$ cat src/rtl/countdown_timer_99_if.sv
// Control/display bundle for the two-digit BCD countdown timer.
// master = keypad/control side, slave = timer.
interface countdown_timer_99_if;
  logic       tick;
  logic       load;
  logic [7:0] preset;
  logic       start;
  logic       stop;
  logic [7:0] count;
  logic       running;
  logic       done;
  logic       expire;

  modport master (
    output tick, load, preset, start, stop,
    input  count, running, done, expire
  );

  modport slave (
    input  tick, load, preset, start, stop,
    output count, running, done, expire
  );
endinterface

$ cat src/rtl/countdown_timer_99.sv
// Loadable 99..00 BCD down-counter with tick prescaler, expiry pulse and sticky done.
// Optional macro COUNTDOWN_AUTO_RELOAD_EN: reload from the preset register on expiry.
//
// state | meaning
// IDLE  | holding count, waiting for start (count != 00)
// RUN   | decrementing once per TICK_DIV ticks
// PAUSE | count and prescaler frozen, waiting for start
// DONE  | count reached 00 (one-shot), waiting for load
module countdown_timer_99 #(
  parameter int unsigned TICK_DIV = 1
) (
  input logic                 clk,
  input logic                 reset,
  countdown_timer_99_if.slave tmr
);

  localparam logic [1:0] IDLE  = 2'd0;
  localparam logic [1:0] RUN   = 2'd1;
  localparam logic [1:0] PAUSE = 2'd2;
  localparam logic [1:0] DONE  = 2'd3;

  // Prescaler counts down from PRESC_TOP; a tick seen at zero is the qualifying one.
  localparam logic [7:0] PRESC_TOP = 8'(TICK_DIV - 1);

  logic [1:0] state, state_nxt;
  logic [7:0] count_q, count_nxt;
  logic [7:0] preset_q, preset_nxt;
  logic [7:0] presc, presc_nxt;
  logic       expire_nxt;
  logic       running_q, done_q, expire_q;
  logic [7:0] preset_clean;

  function automatic logic [3:0] clamp_digit(input logic [3:0] d);
    return (d > 4'd9) ? 4'd9 : d;
  endfunction

  function automatic logic [7:0] bcd_dec(input logic [7:0] v);
    logic [7:0] r;
    if (v[3:0] == 4'd0) r = {v[7:4] - 4'd1, 4'd9};
    else                r = {v[7:4], v[3:0] - 4'd1};
    return r;
  endfunction

  assign preset_clean = {clamp_digit(tmr.preset[7:4]), clamp_digit(tmr.preset[3:0])};

  always_comb begin
    state_nxt  = state;
    count_nxt  = count_q;
    preset_nxt = preset_q;
    presc_nxt  = presc;
    expire_nxt = 1'b0;
    if (tmr.load) begin
      count_nxt  = preset_clean;
      preset_nxt = preset_clean;
      presc_nxt  = PRESC_TOP;
      state_nxt  = IDLE;
    end else begin
      case (state)
        IDLE: begin
          if (!tmr.stop && tmr.start && (count_q != 8'h00)) begin
            state_nxt = RUN;
            presc_nxt = PRESC_TOP;
          end
        end
        RUN: begin
          if (tmr.stop) begin
            state_nxt = PAUSE;
          end else if (tmr.tick) begin
            if (presc != 8'd0) begin
              presc_nxt = presc - 8'd1;
            end else begin
              presc_nxt = PRESC_TOP;
              if (count_q == 8'h01) begin
                expire_nxt = 1'b1;
`ifdef COUNTDOWN_AUTO_RELOAD_EN
                if (preset_q != 8'h00) begin
                  count_nxt = preset_q;
                end else begin
                  count_nxt = 8'h00;
                  state_nxt = DONE;
                end
`else
                count_nxt = 8'h00;
                state_nxt = DONE;
`endif
              end else begin
                count_nxt = bcd_dec(count_q);
              end
            end
          end
        end
        PAUSE: begin
          if (!tmr.stop && tmr.start) state_nxt = RUN;
        end
        default: begin
        end
      endcase
    end
  end

  always_ff @(posedge clk or negedge reset) begin
    if (!reset) begin
      state     <= IDLE;
      count_q   <= 8'h00;
      preset_q  <= 8'h00;
      presc     <= PRESC_TOP;
      running_q <= 1'b0;
      done_q    <= 1'b0;
      expire_q  <= 1'b0;
    end else begin
      state     <= state_nxt;
      count_q   <= count_nxt;
      preset_q  <= preset_nxt;
      presc     <= presc_nxt;
      running_q <= (state_nxt == RUN);
      done_q    <= (state_nxt == DONE);
      expire_q  <= expire_nxt;
    end
  end

  assign tmr.count   = count_q;
  assign tmr.running = running_q;
  assign tmr.done    = done_q;
  assign tmr.expire  = expire_q;

endmodule

$ cat src/flat_wrapper.sv
// flat-port wrapper written by rule: the top's interface ports become plain ports
module countdown_timer_99_flat 
#(
  parameter int unsigned TICK_DIV = 1
)
  (clk, reset, tmr_tick, tmr_load, tmr_preset, tmr_start, tmr_stop, tmr_count, tmr_running, tmr_done, tmr_expire);
  countdown_timer_99_if tmr_i ();
  input logic clk;
  input logic reset;
  input wire logic [$bits(tmr_i.tick)-1:0] tmr_tick;
  input wire logic [$bits(tmr_i.load)-1:0] tmr_load;
  input wire logic [$bits(tmr_i.preset)-1:0] tmr_preset;
  input wire logic [$bits(tmr_i.start)-1:0] tmr_start;
  input wire logic [$bits(tmr_i.stop)-1:0] tmr_stop;
  output wire logic [$bits(tmr_i.count)-1:0] tmr_count;
  output wire logic [$bits(tmr_i.running)-1:0] tmr_running;
  output wire logic [$bits(tmr_i.done)-1:0] tmr_done;
  output wire logic [$bits(tmr_i.expire)-1:0] tmr_expire;
  assign tmr_i.tick = tmr_tick;
  assign tmr_i.load = tmr_load;
  assign tmr_i.preset = tmr_preset;
  assign tmr_i.start = tmr_start;
  assign tmr_i.stop = tmr_stop;
  assign tmr_count = tmr_i.count;
  assign tmr_running = tmr_i.running;
  assign tmr_done = tmr_i.done;
  assign tmr_expire = tmr_i.expire;
  countdown_timer_99 #(.TICK_DIV(TICK_DIV)) u_core (.clk(clk), .reset(reset), .tmr(tmr_i));
endmodule
$ cat config.mk
export PLATFORM = ihp-sg13g2
export DESIGN_NAME = countdown_timer_99_flat
export DESIGN_NICKNAME = d
export VERILOG_FILES = /design/src/rtl/countdown_timer_99_if.sv /design/src/rtl/countdown_timer_99.sv /design/src/flat_wrapper.sv
export SDC_FILE = /design/constraint.sdc
export NUM_CORES = 1
export LEC_CHECK = 0
export BUFFER_PORTS_ARGS = -buffer_cell sg13g2_buf_2
export CORE_UTILIZATION = 28
export CTS_BUF_LIST = sg13g2_buf_4
export CTS_CLUSTER_DIAMETER = 30
export DETAILED_ROUTE_END_ITERATION = 10
export GPL_TIMING_DRIVEN = 0
export PLACE_DENSITY = 0.54
export SETUP_SLACK_MARGIN = 0.15
export SKIP_LAST_GASP = 1
export SYNTH_ARGS = -nofsm -noshare
export SYNTH_HDL_FRONTEND = slang
export SYNTH_SLANG_ARGS = --single-unit
$ cat constraint.sdc
create_clock -name clk -period 1.2 [get_ports clk]
set_input_delay 0.06 -clock clk [delete_from_list [all_inputs] [get_ports clk]]
set_output_delay 0.06 -clock clk [all_outputs]
set_load 0.005 [all_outputs]
$ cat ihp-sg13g2_excerpts/config.mk
# From ihp-sg13g2/config.mk (excerpt)
# The design's config.mk overrides what is set with ?=.
export DONT_USE_CELLS += \
sg13g2_lgcp_1 \
sg13g2_sighold \
sg13g2_slgcp_1 \
sg13g2_dfrbp_2
export IO_PLACER_V ?= Metal2
export IO_PLACER_H ?= Metal3
export MIN_ROUTING_LAYER    ?= Metal2
export MAX_ROUTING_LAYER    ?= Metal5
$ cat ihp-sg13g2_excerpts/tech.lef
# From ihp-sg13g2/lef/sg13g2_tech.lef (excerpt)
LAYER Metal2
  TYPE ROUTING ;
  DIRECTION VERTICAL ;
  PITCH 0.48 ;
  WIDTH 0.20 ;
END Metal2
LAYER Metal3
  TYPE ROUTING ;
  DIRECTION HORIZONTAL ;
  PITCH 0.42 ;
  WIDTH 0.20 ;
END Metal3
LAYER Metal4
  TYPE ROUTING ;
  DIRECTION VERTICAL ;
  PITCH 0.48 ;
  WIDTH 0.20 ;
END Metal4
LAYER Metal5
  TYPE ROUTING ;
  DIRECTION HORIZONTAL ;
  PITCH 0.42 ;
  WIDTH 0.20 ;
END Metal5
# From ihp-sg13g2/lef/sg13g2_stdcell.lef (excerpt)
SITE CoreSite
  CLASS CORE ;
  SIZE 0.48 BY 3.78 ;
END CoreSite
$ cat ihp-sg13g2_excerpts/setRC.tcl
# From ihp-sg13g2/setRC.tcl (excerpt)
# kohm/um and pF/um, for estimates until the routed wires are extracted.
set_layer_rc -layer Metal2 -resistance 2.53519E-03 -capacitance 1.69121E-04
set_layer_rc -layer Metal3 -resistance 1.54329E-03 -capacitance 1.82832E-04
set_layer_rc -layer Metal4 -resistance 6.31424E-04 -capacitance 1.66454E-04
set_layer_rc -layer Metal5 -resistance 6.84051E-04 -capacitance 8.57431E-05
set_wire_rc -signal -resistance 2.07259E-03 -capacitance 1.73072E-04
set_wire_rc -clock -resistance 2.48603E-03 -capacitance 1.44812E-04
$ cat ihp-sg13g2_excerpts/cells.lib
/* Parts of the Liberty data used for synthesis and timing (excerpt, values as in the source).
   Cells: for some kinds of gate, the type with the most total area after synthesis (run 1). It also
   covers part of the worst setup path after layout (run 1). Delay tables are given for some arcs of
   that path, cut to the rows and columns near its slews and loads. Where several tables fit an
   arc's edges, the slowest sets its delay; tables that set no delay on this path are left out.
   Everything else is left out. */
/* ihp-sg13g2/lib/sg13g2_stdcell_typ_1p20V_25C.lib */
library (sg13g2_stdcell_typ_1p20V_25C) {
  delay_model : table_lookup;
  capacitive_load_unit (1,pf);
  leakage_power_unit : "1pW";
  time_unit : "1ns";
  voltage_unit : "1V";
  nom_temperature : 25;
  nom_voltage : 1.2;
  operating_conditions (sg13g2_stdcell_typ_1p20V_25C) {
    process : 1;
    temperature : 25;
    voltage : 1.2;
  }
  lu_table_template (TIMING_DELAY_7x7ds1) {
    variable_1 : input_net_transition;
    variable_2 : total_output_net_capacitance;
  }
  cell (sg13g2_a21oi_1) {
    area : 9.072;
    pin (Y) {
      direction : "output";
      function : "!((A1*A2)+B1)";
      timing () {
        related_pin : "A2";
        timing_sense : negative_unate;
        timing_type : combinational;
        cell_fall (TIMING_DELAY_7x7ds1) {
          index_1 ("0.0186, 0.0966");
          index_2 ("0.001, 0.0234");
          values ( \
            "0.0437264, 0.138243", \
            "0.0725252, 0.175583" \
          );
        }
      }
    }
    pin (A1) {
      direction : "input";
      capacitance : 0.00301392;
    }
    pin (A2) {
      direction : "input";
      capacitance : 0.00304949;
    }
    pin (B1) {
      direction : "input";
      capacitance : 0.00287829;
    }
  }
  cell (sg13g2_buf_4) {
    area : 14.5152;
    pin (X) {
      direction : "output";
      function : "A";
      timing () {
        related_pin : "A";
        timing_sense : positive_unate;
        timing_type : combinational;
        cell_fall (TIMING_DELAY_7x7ds1) {
          index_1 ("0.0966, 0.174, 0.3294");
          index_2 ("0.001, 0.0936, 0.156");
          values ( \
            "0.0998451, 0.165055, 0.200625", \
            "0.124525, 0.191821, 0.227359", \
            "0.159644, 0.231784, 0.267445" \
          );
        }
      }
    }
    pin (A) {
      direction : "input";
      capacitance : 0.00370215;
    }
  }
  cell (sg13g2_buf_8) {
    area : 23.5872;
    pin (X) {
      direction : "output";
      function : "A";
      timing () {
        related_pin : "A";
        timing_sense : positive_unate;
        timing_type : combinational;
        cell_fall (TIMING_DELAY_7x7ds1) {
          index_1 ("0.0186, 0.0966");
          index_2 ("0.001, 0.1872, 0.312");
          values ( \
            "0.0630408, 0.128584, 0.164302", \
            "0.100198, 0.166951, 0.202729" \
          );
        }
      }
    }
    pin (A) {
      direction : "input";
      capacitance : 0.00856578;
    }
  }
  cell (sg13g2_dfrbpq_1) {
    area : 48.9888;
    cell_leakage_power : 510.516;
    pin (Q) {
      direction : "output";
      function : "IQ";
    }
    pin (CLK) {
      direction : "input";
      capacitance : 0.00276968;
    }
    pin (D) {
      direction : "input";
      capacitance : 0.00141962;
    }
    pin (RESET_B) {
      direction : "input";
      capacitance : 0.00508666;
    }
    ff (IQ,IQN) {
      clear : "RESET_B'";
      clocked_on : "CLK";
      next_state : "D";
    }
  }
  cell (sg13g2_dfrbpq_2) {
    area : 50.8032;
    pin (Q) {
      direction : "output";
      function : "IQ";
      timing () {
        related_pin : "CLK";
        timing_sense : non_unate;
        timing_type : rising_edge;
        cell_fall (TIMING_DELAY_7x7ds1) {
          index_1 ("0.0186, 0.0966");
          index_2 ("0.001, 0.0468");
          values ( \
            "0.166796, 0.229169", \
            "0.204373, 0.266674" \
          );
        }
      }
    }
    pin (CLK) {
      direction : "input";
      capacitance : 0.00277906;
    }
    pin (D) {
      direction : "input";
      capacitance : 0.00142328;
    }
    pin (RESET_B) {
      direction : "input";
      capacitance : 0.00513072;
    }
    ff (IQ,IQN) {
      clear : "RESET_B'";
      clocked_on : "CLK";
      next_state : "D";
    }
  }
  cell (sg13g2_nand2_1) {
    area : 7.2576;
    cell_leakage_power : 81.2456;
    pin (Y) {
      direction : "output";
      function : "!(A*B)";
    }
    pin (A) {
      direction : "input";
      capacitance : 0.00288593;
    }
    pin (B) {
      direction : "input";
      capacitance : 0.00297812;
    }
  }
  cell (sg13g2_nand4_1) {
    area : 10.8864;
    pin (Y) {
      direction : "output";
      function : "!(A*B*C*D)";
      timing () {
        related_pin : "B";
        timing_sense : negative_unate;
        timing_type : combinational;
        cell_fall (TIMING_DELAY_7x7ds1) {
          index_1 ("0.0186, 0.0966, 0.174");
          index_2 ("0.001, 0.0234, 0.039");
          values ( \
            "0.0712232, 0.249198, 0.371532", \
            "0.0971045, 0.281225, 0.404159", \
            "0.115536, 0.311595, 0.435433" \
          );
        }
      }
    }
    pin (A) {
      direction : "input";
      capacitance : 0.00287103;
    }
    pin (B) {
      direction : "input";
      capacitance : 0.00301034;
    }
    pin (C) {
      direction : "input";
      capacitance : 0.00302907;
    }
    pin (D) {
      direction : "input";
      capacitance : 0.00299934;
    }
  }
  cell (sg13g2_nor2_1) {
    area : 7.2576;
    cell_leakage_power : 82.9235;
    pin (Y) {
      direction : "output";
      function : "!(A+B)";
    }
    pin (A) {
      direction : "input";
      capacitance : 0.00304068;
    }
    pin (B) {
      direction : "input";
      capacitance : 0.00291906;
    }
  }
  cell (sg13g2_nor4_2) {
    area : 21.7728;
    pin (Y) {
      direction : "output";
      function : "!(A+B+C+D)";
      timing () {
        related_pin : "D";
        timing_sense : negative_unate;
        timing_type : combinational;
        cell_rise (TIMING_DELAY_7x7ds1) {
          index_1 ("0.0186, 0.0966, 0.174");
          index_2 ("0.001, 0.0468, 0.078");
          values ( \
            "0.0622659, 0.339914, 0.524625", \
            "0.0865372, 0.365531, 0.550956", \
            "0.10441, 0.392836, 0.578081" \
          );
        }
      }
    }
    pin (A) {
      direction : "input";
      capacitance : 0.00575888;
    }
    pin (B) {
      direction : "input";
      capacitance : 0.00571716;
    }
    pin (C) {
      direction : "input";
      capacitance : 0.00567206;
    }
    pin (D) {
      direction : "input";
      capacitance : 0.00553397;
    }
  }
  cell (sg13g2_o21ai_1) {
    area : 9.072;
    cell_leakage_power : 126.64;
    pin (Y) {
      direction : "output";
      function : "!((A1+A2)*B1)";
    }
    pin (A1) {
      direction : "input";
      capacitance : 0.00337155;
    }
    pin (A2) {
      direction : "input";
      capacitance : 0.0033406;
    }
    pin (B1) {
      direction : "input";
      capacitance : 0.00320963;
    }
  }
  cell (sg13g2_xnor2_1) {
    area : 14.5152;
    pin (Y) {
      direction : "output";
      function : "!(A^B)";
      timing () {
        related_pin : "B";
        timing_sense : positive_unate;
        timing_type : combinational;
        when : "A";
        cell_rise (TIMING_DELAY_7x7ds1) {
          index_1 ("0.0966, 0.174");
          index_2 ("0.001, 0.0234, 0.039");
          values ( \
            "0.100331, 0.168662, 0.211868", \
            "0.121679, 0.190904, 0.234317" \
          );
        }
      }
    }
    pin (A) {
      direction : "input";
      capacitance : 0.00562179;
    }
    pin (B) {
      direction : "input";
      capacitance : 0.00508831;
    }
  }
}
Word-level counts from Yosys, hierarchy flattened
Cells that the tools add are included.

Register bits: 21. Output and inout port bits: 11. Word-level logic and storage cells: 65.

$add $sub $neg: 3. $lt $le $gt $ge: 2. Eq/ne operators: 10. Multiplexer cells: 29. Reduce and logical (&&, ||, !) cells: 14.

Operators by type and width (count): 8-bit two-way mux (12); 8-bit one-hot mux with 2 select lines (1); 8-bit nonzero test (2); 2-bit two-way mux (7); 8-bit by 1-bit equality test with 1-bit output, second input constant (1); 4-bit > comparator, second input constant (2); 4-bit two-way mux (2); 4-bit AND reduction (2); 4-bit by 1-bit subtractor with 4-bit output, second input constant (2); 8-bit by 1-bit subtractor with 8-bit output, second input constant (1); 1-bit two-way mux (6); 3-bit != test, second input constant (2); 2-bit one-hot mux with 3 select lines (1); 3-bit nonzero test (2); 5-bit AND reduction (1); 2-bit by 1-bit equality test with 1-bit output, second input constant (2); 2-bit equality test, second input constant (2); 4-bit zero test (1); 2-bit != test, second input constant (2); 2-bit nonzero test (2); 3-bit by 2-bit != test with 1-bit output, second input constant (1); 1-bit logical AND (2); 2-bit zero test (1); 1-bit zero test (1).

Longest topological paths before layout
Gate-level depths: netlist (run 1).

Word-level depth: 8. Gate-level depth with buffers: 6. Mapped depth without buffers: 5.

Least setup slack after synthesis (run 1)
OpenSTA, ideal clock, no wires.

Kind: reg-to-reg. Start: register u_core.count_q[2], in the netlist u_core.tmr.count[2]. End: register u_core.presc[3]. Setup time: 0.129 ns. Arrival time: 0.899 ns. Setup slack: 0.172 ns. Stages on the path, launching flop included: 7. Buffers on the path: 1. Cell sequence: dfrbpq_1 nor4_2 nand2_2 a221oi_1 buf_2 o21ai_1 o21ai_1.

Cells in the longest elaborated chain, start to end: 4.

Ends and longest elaborated chain: start, declared (RTL line countdown_timer_99.sv:26) `logic [7:0] count_q, count_nxt;`; start signal, assigned (RTL line countdown_timer_99.sv:112) `count_q <= count_nxt;`; 8-bit nonzero test (RTL line countdown_timer_99.sv:60) `if (!tmr.stop && tmr.start && (count_q != 8'h00)) begin`; 1-bit logical AND (RTL line countdown_timer_99.sv:60); 3-bit by 2-bit != test with 1-bit output (no source line); 4-bit AND reduction (no source line); end signal, assigned (RTL line countdown_timer_99.sv:114) `presc <= presc_nxt;`; end, declared (RTL line countdown_timer_99.sv:28) `logic [7:0] presc, presc_nxt;`.

No other way between the ends. A chain may end at the register's enable or synchronous reset.

Final worst setup path (run 1)
Start: register u_core.presc[1]. End: register u_core.count_q[3], in the netlist u_core.tmr.count[3].

Cells in the longest elaborated chain, start to end: 3.

Ends and longest elaborated chain: 8-bit nonzero test (RTL line countdown_timer_99.sv:69) `if (presc != 8'd0) begin`; 2-bit != test (no source line); 4-bit AND reduction (no source line).

No other way between the ends.

The excerpt's cells in the synthesized netlist (run 1)
Instances and area: dfrbpq_1 (count 21, total area 1028.8 um^2); o21ai_1 (count 23, total area 208.7 um^2); nor2_1 (count 18, total area 130.6 um^2); nor4_2 (count 5, total area 108.9 um^2); nand2_1 (count 10, total area 72.6 um^2); a21oi_1 (count 7, total area 63.5 um^2); xnor2_1 (count 3, total area 43.5 um^2); nand4_1 (count 2, total area 21.8 um^2); buf_4 (count 1, total area 14.5 um^2); types not in the excerpt (19) (count 55, total area 516.9 um^2); total (count 145, total area 2209.8 um^2).

Worst setup path after layout (run 1), arc by arc
With extracted wires. A load is pins plus wire; the timer also models wire resistance, so a delay can differ from the table's value at that load.

Kind: reg-to-reg. Clock arrival at the launching flip-flop: 0.1924 ns.

Arc by arc: dfrbpq_2 (pins CLK -> Q, edges rise -> fall, wire delay to the input 0.0000 ns, input transition 0.0418 ns, load 0.0149 pF, cell delay 0.1968 ns); nor4_2 (pins A -> Y, edges fall -> rise, wire delay to the input 0.0002 ns, input transition 0.0358 ns, load 0.0089 pF, cell delay 0.1642 ns); nand4_1 (pins B -> Y, edges rise -> fall, wire delay to the input 0.0001 ns, input transition 0.1346 ns, load 0.0049 pF, cell delay 0.1394 ns); buf_4 (pins A -> X, edges fall -> fall, wire delay to the input 0.0000 ns, input transition 0.1058 ns, load 0.0151 pF, cell delay 0.1127 ns); buf_8 (pins A -> X, edges fall -> fall, wire delay to the input 0.0002 ns, input transition 0.0290 ns, load 0.0341 pF, cell delay 0.0796 ns); nor4_2 (pins D -> Y, edges fall -> rise, wire delay to the input 0.0002 ns, input transition 0.0277 ns, load 0.0066 pF, cell delay 0.0987 ns); xnor2_1 (pins B -> Y, edges rise -> rise, wire delay to the input 0.0001 ns, input transition 0.1176 ns, load 0.0042 pF, cell delay 0.1159 ns); a21oi_1 (pins A2 -> Y, edges rise -> fall, wire delay to the input 0.0000 ns, input transition 0.0787 ns, load 0.0028 pF, cell delay 0.0740 ns).

Arrival time: 1.1746 ns. Required time: 1.2762 ns. Setup slack: 0.1016 ns.

==> impl_metrics.ini, run 1 <==
[cells_and_area]
final_util_pct = 37.7
nets = 230
syn_to_final_growth_pct = 31.0
fillers = 518
num_antenna_cells = 0
drive_gt1_share_pct = 29.5

[sta]
slew_viol_final = 0
maxSlewHeadroom_pct = 90.0
finClkSkew_ns = 0.00297
hold_viol = 0
fmaxAchievable_mhz = 910
setup_violations = 0
worst_pin_slew_ns = 0.251
final.setup.tns_ns = 0
min_period_ns = 1.10
fin_crit_sh_pct = 91.5
drv_fanout = 0
rsz0062_at_grt = yes

[synthesis]
ys.flop_type = dfrbpq_1
synth.top_cells.by_area = dfrbpq_1 (47%), o21ai_1 (9.4%), nor2_1 (5.9%)
synth_cells = 145
post-synth-top-count-cell = o21ai_1
ys_types = 28
synth_area_per_cell_um2 = 15.2
synthesis.nets = 159
synth_top_area_cell = dfrbpq_1
netlist_top_cells_count = o21ai_1 (23), dfrbpq_1 (21), nor2_1 (18)
ys_ff_latch = 21
ys_warn_count = 1
synth_top_area_share_pct = 46.6
seq_area_frac_synth_pct = 46.6
synthesis.area_mm2 = 0.00221

[power]
power_density_mw_per_mm2 = 522
ir_worst_vdd_mv = 2.62
leakage_nw = 307

[grt]
grt.total_usage_pct = 4.56
grt_pass1_wl_mm = 7.89
antenna_found_initial = 0
grt_pass1_vias = 1332
overflow = 0
grt_start_max_net_pins = 9

[critical_path]
r2r_end = u_core.tmr.count[3]
r2r_slack_ns = 0.10
ff2ff_path_depth = 7
start_kind = flip-flop
path_max_fanout = 7
cp-end-kind = flip-flop
timing_worst_setup_path_type = reg2reg
rr_startpoint = u_core.presc[1]
cp-startpoint = u_core.presc[1]
cp_data_required_time_ns = 1.28
worstPathArrival_ns = 1.17

[clocking]
tritoncts = done
cts_hold_buf = 0
cts_max_level = 2
cts-buffers-inserted = 5
insertion_delay_ns = 0.20
clkSlewWorstSetupHoldPaths_ns = 0.04
clk_path_buf_depth = 2
clock-sinks = 21
cts_root_buffer = buf_4

[drt]
wl_per_cell_um = 22.7
wirelength_mm = 4.92
dr.pass1.iters = 4
vias = 1288
final_antenna_net_count = 0
avgViaCountPerCell = 5.94
drt_iter0_drc = 105
drc_errors = 0

[worst_hold_path]
hold_end = u_core.tmr.count[4]
hold_path_class = in2reg
min_from = tmr_preset[7]
hold_depth = 3

[floorplanning]
die-area_mm2 = 0.0153
core-area_mm2 = 0.00768
rows = 23
taps = 0
die_w_um = 124
die_h_um = 124
initial_core_util_pct = 28.8
ios = 25

[outcome]
status = completed

[flow_run]
cap_violations = 0

[placement]
port_buffers = 24
dp_hpwl_mm = 3.37
gp_congestion = 0.490
## how the worst max path moves through the flow
stage	to	slack (ns)	cells after the start
after floorplan	u_core.presc[3]	0.17	6
after global placement	u_core.presc[6]	0.04	6
after detailed placement	u_core.tmr.count[5]	-0.05	7
after CTS	u_core.tmr.count[3]	0.11	7
after global routing	u_core.tmr.count[3]	0.03	7
final	u_core.tmr.count[3]	0.10	7
## state kept, by name, indices dropped and copies added (netlist names)
register            count
u_core.tmr.expire       1
u_core.tmr.done         1
u_core.presc            8
u_core.state            2
u_core.tmr.count        8
u_core.tmr.running      1
## cells in the final DEF, fill, tap and decap left out, drive strengths merged
master  Yosys  layout
a21oi       7       7
and3        1       1
o21ai      23      23
nor2       19      19
nand3       1       1
nor3        8       8
and2        2       2
a21o        4       4
a221oi      2       2
nand3b      1       1
nor2b       6       6
or4         1       1
or2         2       2
buf         3      72
or3         1       1
nor4        7       7
nand2b      3       3
nand2      12      12
xnor2       3       3
nand4       2       2
a22oi       5       5
inv        11      14
dfrbpq     21      21
## through the flow
step / cell area (um^2) / setup slack [ns] / cells / power [mW] / hold WS [ns]
final: 2900 / 0.102 / 217 / 1.51 / 0.0415
after global routing: 2900 / 0.0271 / 217 / 1.58 / 0.0332
after CTS: 2780 / 0.115 / 203 / 1.51 / 0.0289
after detailed placement: 2460 / -0.0505 / 174 / 1.16 / 0.246
after global placement: 2430 / 0.0367 / 169 / 1.15 / 0.247
after floorplan: 2210 / 0.172 / 145 / 1.08 / 0.119
## final cells by class
class / count / area [um^2] / share of cell area, %
buffer: 3 / 36.3 / 1.25
clock buffer: 5 / 72.6 / 2.51
clock inverter: 3 / 16.3 / 0.564
inverter: 11 / 59.9 / 2.07
multi-input combinational: 110 / 1130 / 38.9
sequential: 21 / 1060 / 36.5
timing repair buffer: 64 / 528 / 18.2
## critical path: stages, from the launching register on
cell,delay (ns)
dfrbpq_2,0.20
nor4_2,0.16
nand4_1,0.14
buf_4,0.11
buf_8,0.08
nor4_2,0.10
xnor2_1,0.12
a21oi_1,0.07
## timing repair
item / in CTS / in global routing
gates resized for setup: 23 / 5
pin swaps: 24 / 11
setup buffers: 21 / 14
cloned: 0 / 0
endpoints found under the setup margin: 19 / 21
## kinds of logic after synthesis
kind of cell,share of synthesized area [%]
DFF,46.6
and+or+nand+nor,29.0
xor gates and xnor gates,1.97
AOI/OAI and AO/OA,18.4
buffers and inverters,4.11
## where the power goes
part	switching, mW	internal (mW)	total, mW
clock	0.169	0.161	0.330
sequential	0.0204	0.983	1.00
combinational	0.0993	0.0799	0.179
## metal layers
layer | track usage [%] | wire length (um)
Metal5 | 0 | 7
Metal2 | 11.0 | 2530
Metal4 | 0 | 150
Metal3 | 7.66 | 2230
Power figures use the tool's default switching activity.
==> run 2, diff against run 1 <==
Settings changed: ABC_AREA set to 1, CORE_UTILIZATION 28 to 57, PLACE_DENSITY 0.54 to 0.91, SLEW_MARGIN set to 20.
==> run 2 against run 1 <==
  * Synthesized area rose by 1.7%
  * Count of clock-buffer cells in the layout is the same
  * Clock skew up 0.0017 ns
  * Register-to-register slack worse by 0.06 ns
  * Final cell count grew 8.3%
  * Highest routed layer is now Metal4
  * First-iteration DRC count grew 100%
  * Global-route usage increased by 3.0 points
  * Final area increased by 6.5%
  * Via count is 9.2% higher
  * Hold slack improved by 0.068 ns
  * Worst setup slack worse by 0.061 ns
  * Core utilization up 44 points
==> impl_metrics.ini, run 2 <==
[outcome]
status = completed

[cells_and_area]
fillers = 146
nets = 248
drive_gt1_share_pct = 38.3
num_antenna_cells = 0
final_cell_area_mm2 = 0.00308
final_cell_mix = buf_1 (27), buf_2 (27), nand2_1 (21), o21ai_1 (21), inv_1 (20)
syn_to_final_growth_pct = 37.1
final_util_pct = 81.7
multi_input_area_mm2 = 0.00118
regArea_mm2 = 0.00105
stdcell_count = 235

[drt]
drc_errors = 0
drt-metal2-wl_mm = 2.85
wirelength_mm = 5.54
final_antenna_net_count = 0
wl_metal3_mm = 2.07
vias = 1406
avgViaCountPerCell = 5.98
drt_iter0_drc = 214
dr.max_layer_used = Metal4
wl_per_cell_um = 23.6
dr.pass1.iters = 4
metal4RoutedLength_um = 615

[power]
power_frac_comb_pct = 27.3
power.switching_mw = 0.481
p_clk_share_pct = 16.4
power_frac_seq_pct = 56.3
power.internal_mw = 1.47
power_density_mw_per_mm2 = 634
ir_worst_vdd_mv = 6.83
leakage_nw = 69.4
swShare_pct = 24.6

[placement]
dpl.cell_count = 195
port_buffers = 23
dpl_cell_area_mm2 = 0.00249
dp_hpwl_mm = 3.36
gp_congestion = 0.486
place_ws_ns = -0.178

[critical_path]
worstPathArrival_ns = 1.23
path_max_fanout = 3
start_kind = flip-flop
cp-end-kind = flip-flop
rr_startpoint = u_core.presc[1]
timing_worst_setup_path_type = reg2reg
cp_data_required_time_ns = 1.27
cp-startpoint = u_core.presc[1]

[clocking]
insertion_delay_ns = 0.19
tritoncts = done
cts_root_buffer = buf_4
clock-sinks = 21
cts_max_level = 2
cts-buffers-inserted = 5
clkSlewWorstSetupHoldPaths_ns = 0.05
cts_hold_buf = 0
clk_path_buf_depth = 2

[floorplanning]
die_w_um = 97.8
die_h_um = 97.8
core-area_mm2 = 0.00377
taps = 0
die-area_mm2 = 0.00956
ios = 25
initial_core_util_pct = 59.6
rows = 16

[synthesis]
synth_top_area_share_pct = 45.8
synth_area_per_cell_um2 = 13.5
ys_warn_count = 1
ys_types = 19
ys.flop_type = dfrbpq_1
seq_area_frac_synth_pct = 45.8
synth.top_cells.by_area = dfrbpq_1 (46%), nand2_1 (12%), o21ai_1 (8.5%)
netlist_top_cells_count = nand2_1 (36), inv_1 (22), dfrbpq_1 (21), o21ai_1 (21), nand3_1 (16)
synthesis.area_mm2 = 0.00225
ys_ff_latch = 21
post-synth-top-count-cell = nand2_1
synth_cells = 167
synth_top_area_cell = dfrbpq_1
synthesis.nets = 181

[sta]
worst_pin_slew_ns = 0.245
hold_viol = 0
drv_fanout = 0
rsz0062_at_grt = yes
fmaxAchievable_mhz = 862
fin_crit_sh_pct = 96.6
maxSlewHeadroom_pct = 90.2
worst_hold_slack_ns = 0.110
finClkSkew_ns = 0.00464
setup_slack_ns = 0.0403
slew_viol_final = 0
setup_violations = 0
min_period_ns = 1.16

[worst_hold_path]
hold_path_class = in2reg
min_from = tmr_preset[1]

[grt]
grt_start_max_net_pins = 9
antenna_found_initial = 0
grt_pass1_wl_mm = 7.80
overflow = 0
grt_pass1_vias = 1241
grt.total_usage_pct = 7.60

[flow_run]
cap_violations = 0
==> run 2: cell count changes after synthesis, moves of 3 or more <==
cell | previous run | this run
nor2b_1 | 6 | 2
nor3_1 | 8 | 4
inv_1 | 11 | 22
a22oi_1 | 5 | 2
nor2_1 | 18 | 12
nand3_1 | 1 | 16
nor4_2 | 5 | 0
nand2_1 | 10 | 36
a21o_1 | 4 | 0
nand2b_1 | 3 | 7
==> run 2: cell type report <==
cell class                      count  area share, %
Timing Repair Buffer               60           19.0
Inverter                           23           4.77
Sequential cell                    21           34.0
Multi-Input combinational cell    121           38.1
Buffer                              2           1.24
Clock buffer                        5           2.35
Clock inverter                      3          0.530
==> run 2: logic make-up after synthesis <==
group	Yosys count	share of synthesized area [%]
AOI/OAI and AO/OA	32	13.3
xor gates and xnor gates	5	3.23
buffers and inverters	25	6.94
DFF	21	45.8
and+or+nand+nor	84	30.8
==> run 2: what timing repair did <==
action                                  4_1_cts  5_1_grt
setup buffers                                21       11
pin swaps                                    13       19
gates resized for setup                      27       32
hold endpoints to repair                      0        0
endpoints found under the setup margin       20       20
==> run 2: critical path, stage by stage (launching register included) <==
cell and delay (ns):
dfrbpq_2 0.20, nor2_2 0.07, nand3_1 0.20, buf_2 0.15, nor3_2 0.13, nand2_2 0.09
nand2_2 0.05, nand2_2 0.08, a21oi_2 0.08
==> run 2: worst paths after layout <==
path | depth (start not counted) | endpoint | slack (ns)
worst max-delay path | 8 | u_core.state[1] | 0.04
worst min-delay path | 3 | u_core.tmr.count[1] | 0.11
worst max register to register | 8 | u_core.state[1] | 0.04
worst min register to register | 2 | u_core.presc[4] | 0.32
max in group asynchronous | 2 | u_core.state[0] | 0.84
min in group asynchronous | 2 | u_core.presc[7] | 0.23
==> run 2: metal layers <==
| layer | vias up | GRT usage (%) |
|---|---|---|
| Metal1 | 692 | - |
| Metal5 | - | 0 |
| Metal2 | 617 | 21.0 |
| Metal4 | 0 | 0.367 |
| Metal3 | 97 | 10.5 |
==> run 2: power by group through the flow <==
stage                     Combinational, mW  Clock, mW  Sequential, mW
after CTS                             0.406      0.328            1.10
after detailed placement              0.323          0            1.11
after floorplan                       0.195          0            1.10
after global routing                  0.585      0.356            1.10
after global placement                0.303          0            1.11
final                                 0.534      0.321            1.10
==> run 2: through the flow <==
step	TNS (ns)	power [mW]
final	0	1.96
after floorplan	0	1.30
after CTS	0	1.83
after global routing	-0.0481	2.04
after global placement	0	1.41
after detailed placement	-1.14	1.43
==> run 3, diff against run 2 <==
Settings changed: CORE_MARGIN set to 17, CORE_UTILIZATION 57 to 52, PLACE_DENSITY 0.91 to 0.87.
Clock period 1.2 ns to 1 ns, I/O delays scaled along.
==> run 3 against run 2 <==
  * The run now ends with negative setup slack unresolved
  * First-iteration DRC count is 14% lower
  * Core utilization down 2.3 points
  * Global-route usage grew 0.77 points
  * Clock skew rose by 0.00075 ns
  * Fmax decreased by 1.8%
  * Wire length grew 9.2%
  * Non-clock buffer count is 12 higher
  * Combinational power is 20% higher
  * Die area grew 4.0%
  * Final area rose by 1.6%
  * Via count is 11% higher
  * Final cell count up 5.1%
  * Critical endpoint is now u_core.presc[5]
==> impl_metrics.ini, run 3 (synthesis results as in run 2) <==
[clocking]
cts_max_level = 2
tritoncts = done
cts_root_buffer = buf_4
insertion_delay_ns = 0.19
clkSlewWorstSetupHoldPaths_ns = 0.05
cts-buffers-inserted = 5
clk_path_buf_depth = 2
clock-sinks = 21

[cells_and_area]
regArea_mm2 = 0.00104
syn_to_final_growth_pct = 39.4
multi_input_area_mm2 = 0.00115
stdcell_count = 247
drive_gt1_share_pct = 34.4
fillers = 161
final_cell_mix = buf_1 (34), buf_2 (33), nand2_1 (30)
num_antenna_cells = 0
nets = 260
layout_commonest_cell = buf_1

[floorplanning]
die_h_um = 99.8
taps = 0
die-area_mm2 = 0.00995
rows = 16
core-area_mm2 = 0.00395
ios = 25
die_w_um = 99.8
initial_core_util_pct = 56.9

[sta]
hold_viol = 0
setup_violations = 20
fin_crit_sh_pct = 118
maxSlewHeadroom_pct = 89.8
worst_pin_slew_ns = 0.256
slew_viol_final = 0
fmaxAchievable_mhz = 847
min_period_ns = 1.18
rsz0062_at_grt = yes
drv_fanout = 0
setup_slack_ns = -0.181
finClkSkew_ns = 0.00540

[critical_path]
cp-end-kind = flip-flop
cp_data_required_time_ns = 1.06
path_max_fanout = 3
ff2ff_path_depth = 9
start_kind = flip-flop
timing_worst_setup_path_type = reg2reg
worstPathArrival_ns = 1.25
r2r_slack_ns = -0.18

[drt]
wl_metal3_mm = 2.34
metal4RoutedLength_um = 784
dr.pass1.iters = 4
dr.max_layer_used = Metal5
wl_per_cell_um = 24.5
drc_errors = 0
vias = 1554
wirelength_mm = 6.04
avgViaCountPerCell = 6.29
drt-metal2-wl_mm = 2.92
drt_iter0_drc = 183
final_antenna_net_count = 0

[grt]
overflow = 0
antenna_found_initial = 0
grt_pass1_wl_mm = 8.91
grt_pass1_vias = 1405
grt.total_usage_pct = 8.37
grt_start_max_net_pins = 9

[power]
leakage_nw = 76.0
power.internal_mw = 1.75
p_clk_share_pct = 16.2
power_frac_comb_pct = 27.4
finalPower_mw = 2.34
swShare_pct = 25.0
power_frac_seq_pct = 56.4
power_density_mw_per_mm2 = 746
power.switching_mw = 0.585
ir_worst_vdd_mv = 7.36

[flow_run]
cap_violations = 0

[outcome]
violations = negative setup slack
status = finished with violations

[placement]
gp_congestion = 0.507
dpl.cell_count = 196
dp_hpwl_mm = 3.57
port_buffers = 23

[worst_hold_path]
hold_depth = 3
hold_path_class = in2reg
run 3: area by class of cell:
class	instances	area share (%)
inverter	23	4.63
buffer	2	1.22
multi-input combinational	121	36.7
clock buffer	5	2.32
clock inverter	3	0.521
sequential	21	33.3
timing repair buffer	72	21.3
run 3: stage by stage:
stage / util (%) / TNS (ns) / hold slack (ns) / worst slack (ns) / area [um^2]
floorplan: - / -0.181 / 0.147 / -0.0385 / 2300
global placement: 63.4 / -1.81 / 0.216 / -0.173 / 2500
detailed placement: 64.5 / -4.47 / 0.277 / -0.328 / 2550
CTS: 76.3 / -1.13 / 0.0663 / -0.0963 / 3010
global route: 79.4 / -4.25 / 0.140 / -0.248 / 3130
finish: 79.4 / -2.59 / 0.130 / -0.181 / 3130
run 3: power by group through the flow:
| stage | combinational (mW) | clock, mW | sequential [mW] |
|---|---|---|---|
| global placement | 0.378 | 0 | 1.34 |
| CTS | 0.549 | 0.387 | 1.32 |
| floorplan | 0.249 | 0 | 1.33 |
| finish | 0.641 | 0.379 | 1.32 |
| detailed placement | 0.411 | 0 | 1.34 |
| global route | 0.689 | 0.415 | 1.33 |
run 3: worst paths after layout:
check	to	start
min reg2reg	u_core.presc[6]	u_core.presc[6]
min	u_core.tmr.count[1]	tmr_preset[1]
max in group asynchronous	u_core.state[0]	reset
max	u_core.presc[5]	u_core.tmr.count[0]
min in group asynchronous	u_core.tmr.running	reset
max reg2reg	u_core.presc[5]	u_core.tmr.count[0]
run 3: repair_timing:
action / in CTS / in global routing
gates resized for setup: 24 / 13
endpoints found under the setup margin: 21 / 21
hold buffers: 0 / 0
pin swaps: 16 / 17
cloned: 0 / 0
setup buffers: 33 / 10
run 3: critical path: stages, from the launching register on:
cell and delay (ns):
dfrbpq_2 0.20, nor3_2 0.12, nand2_2 0.08, o21ai_1 0.16
buf_1 0.12, nand2_2 0.07, buf_2 0.10, buf_8 0.08
nand3_1 0.05, o21ai_1 0.07
run 3: layer usage:
metal / track usage [%] / vias up
Metal1: - / 716
Metal2: 22.6 / 709
Metal3: 11.4 / 127
Metal4: 1.05 / 2
Metal5: 0 / -
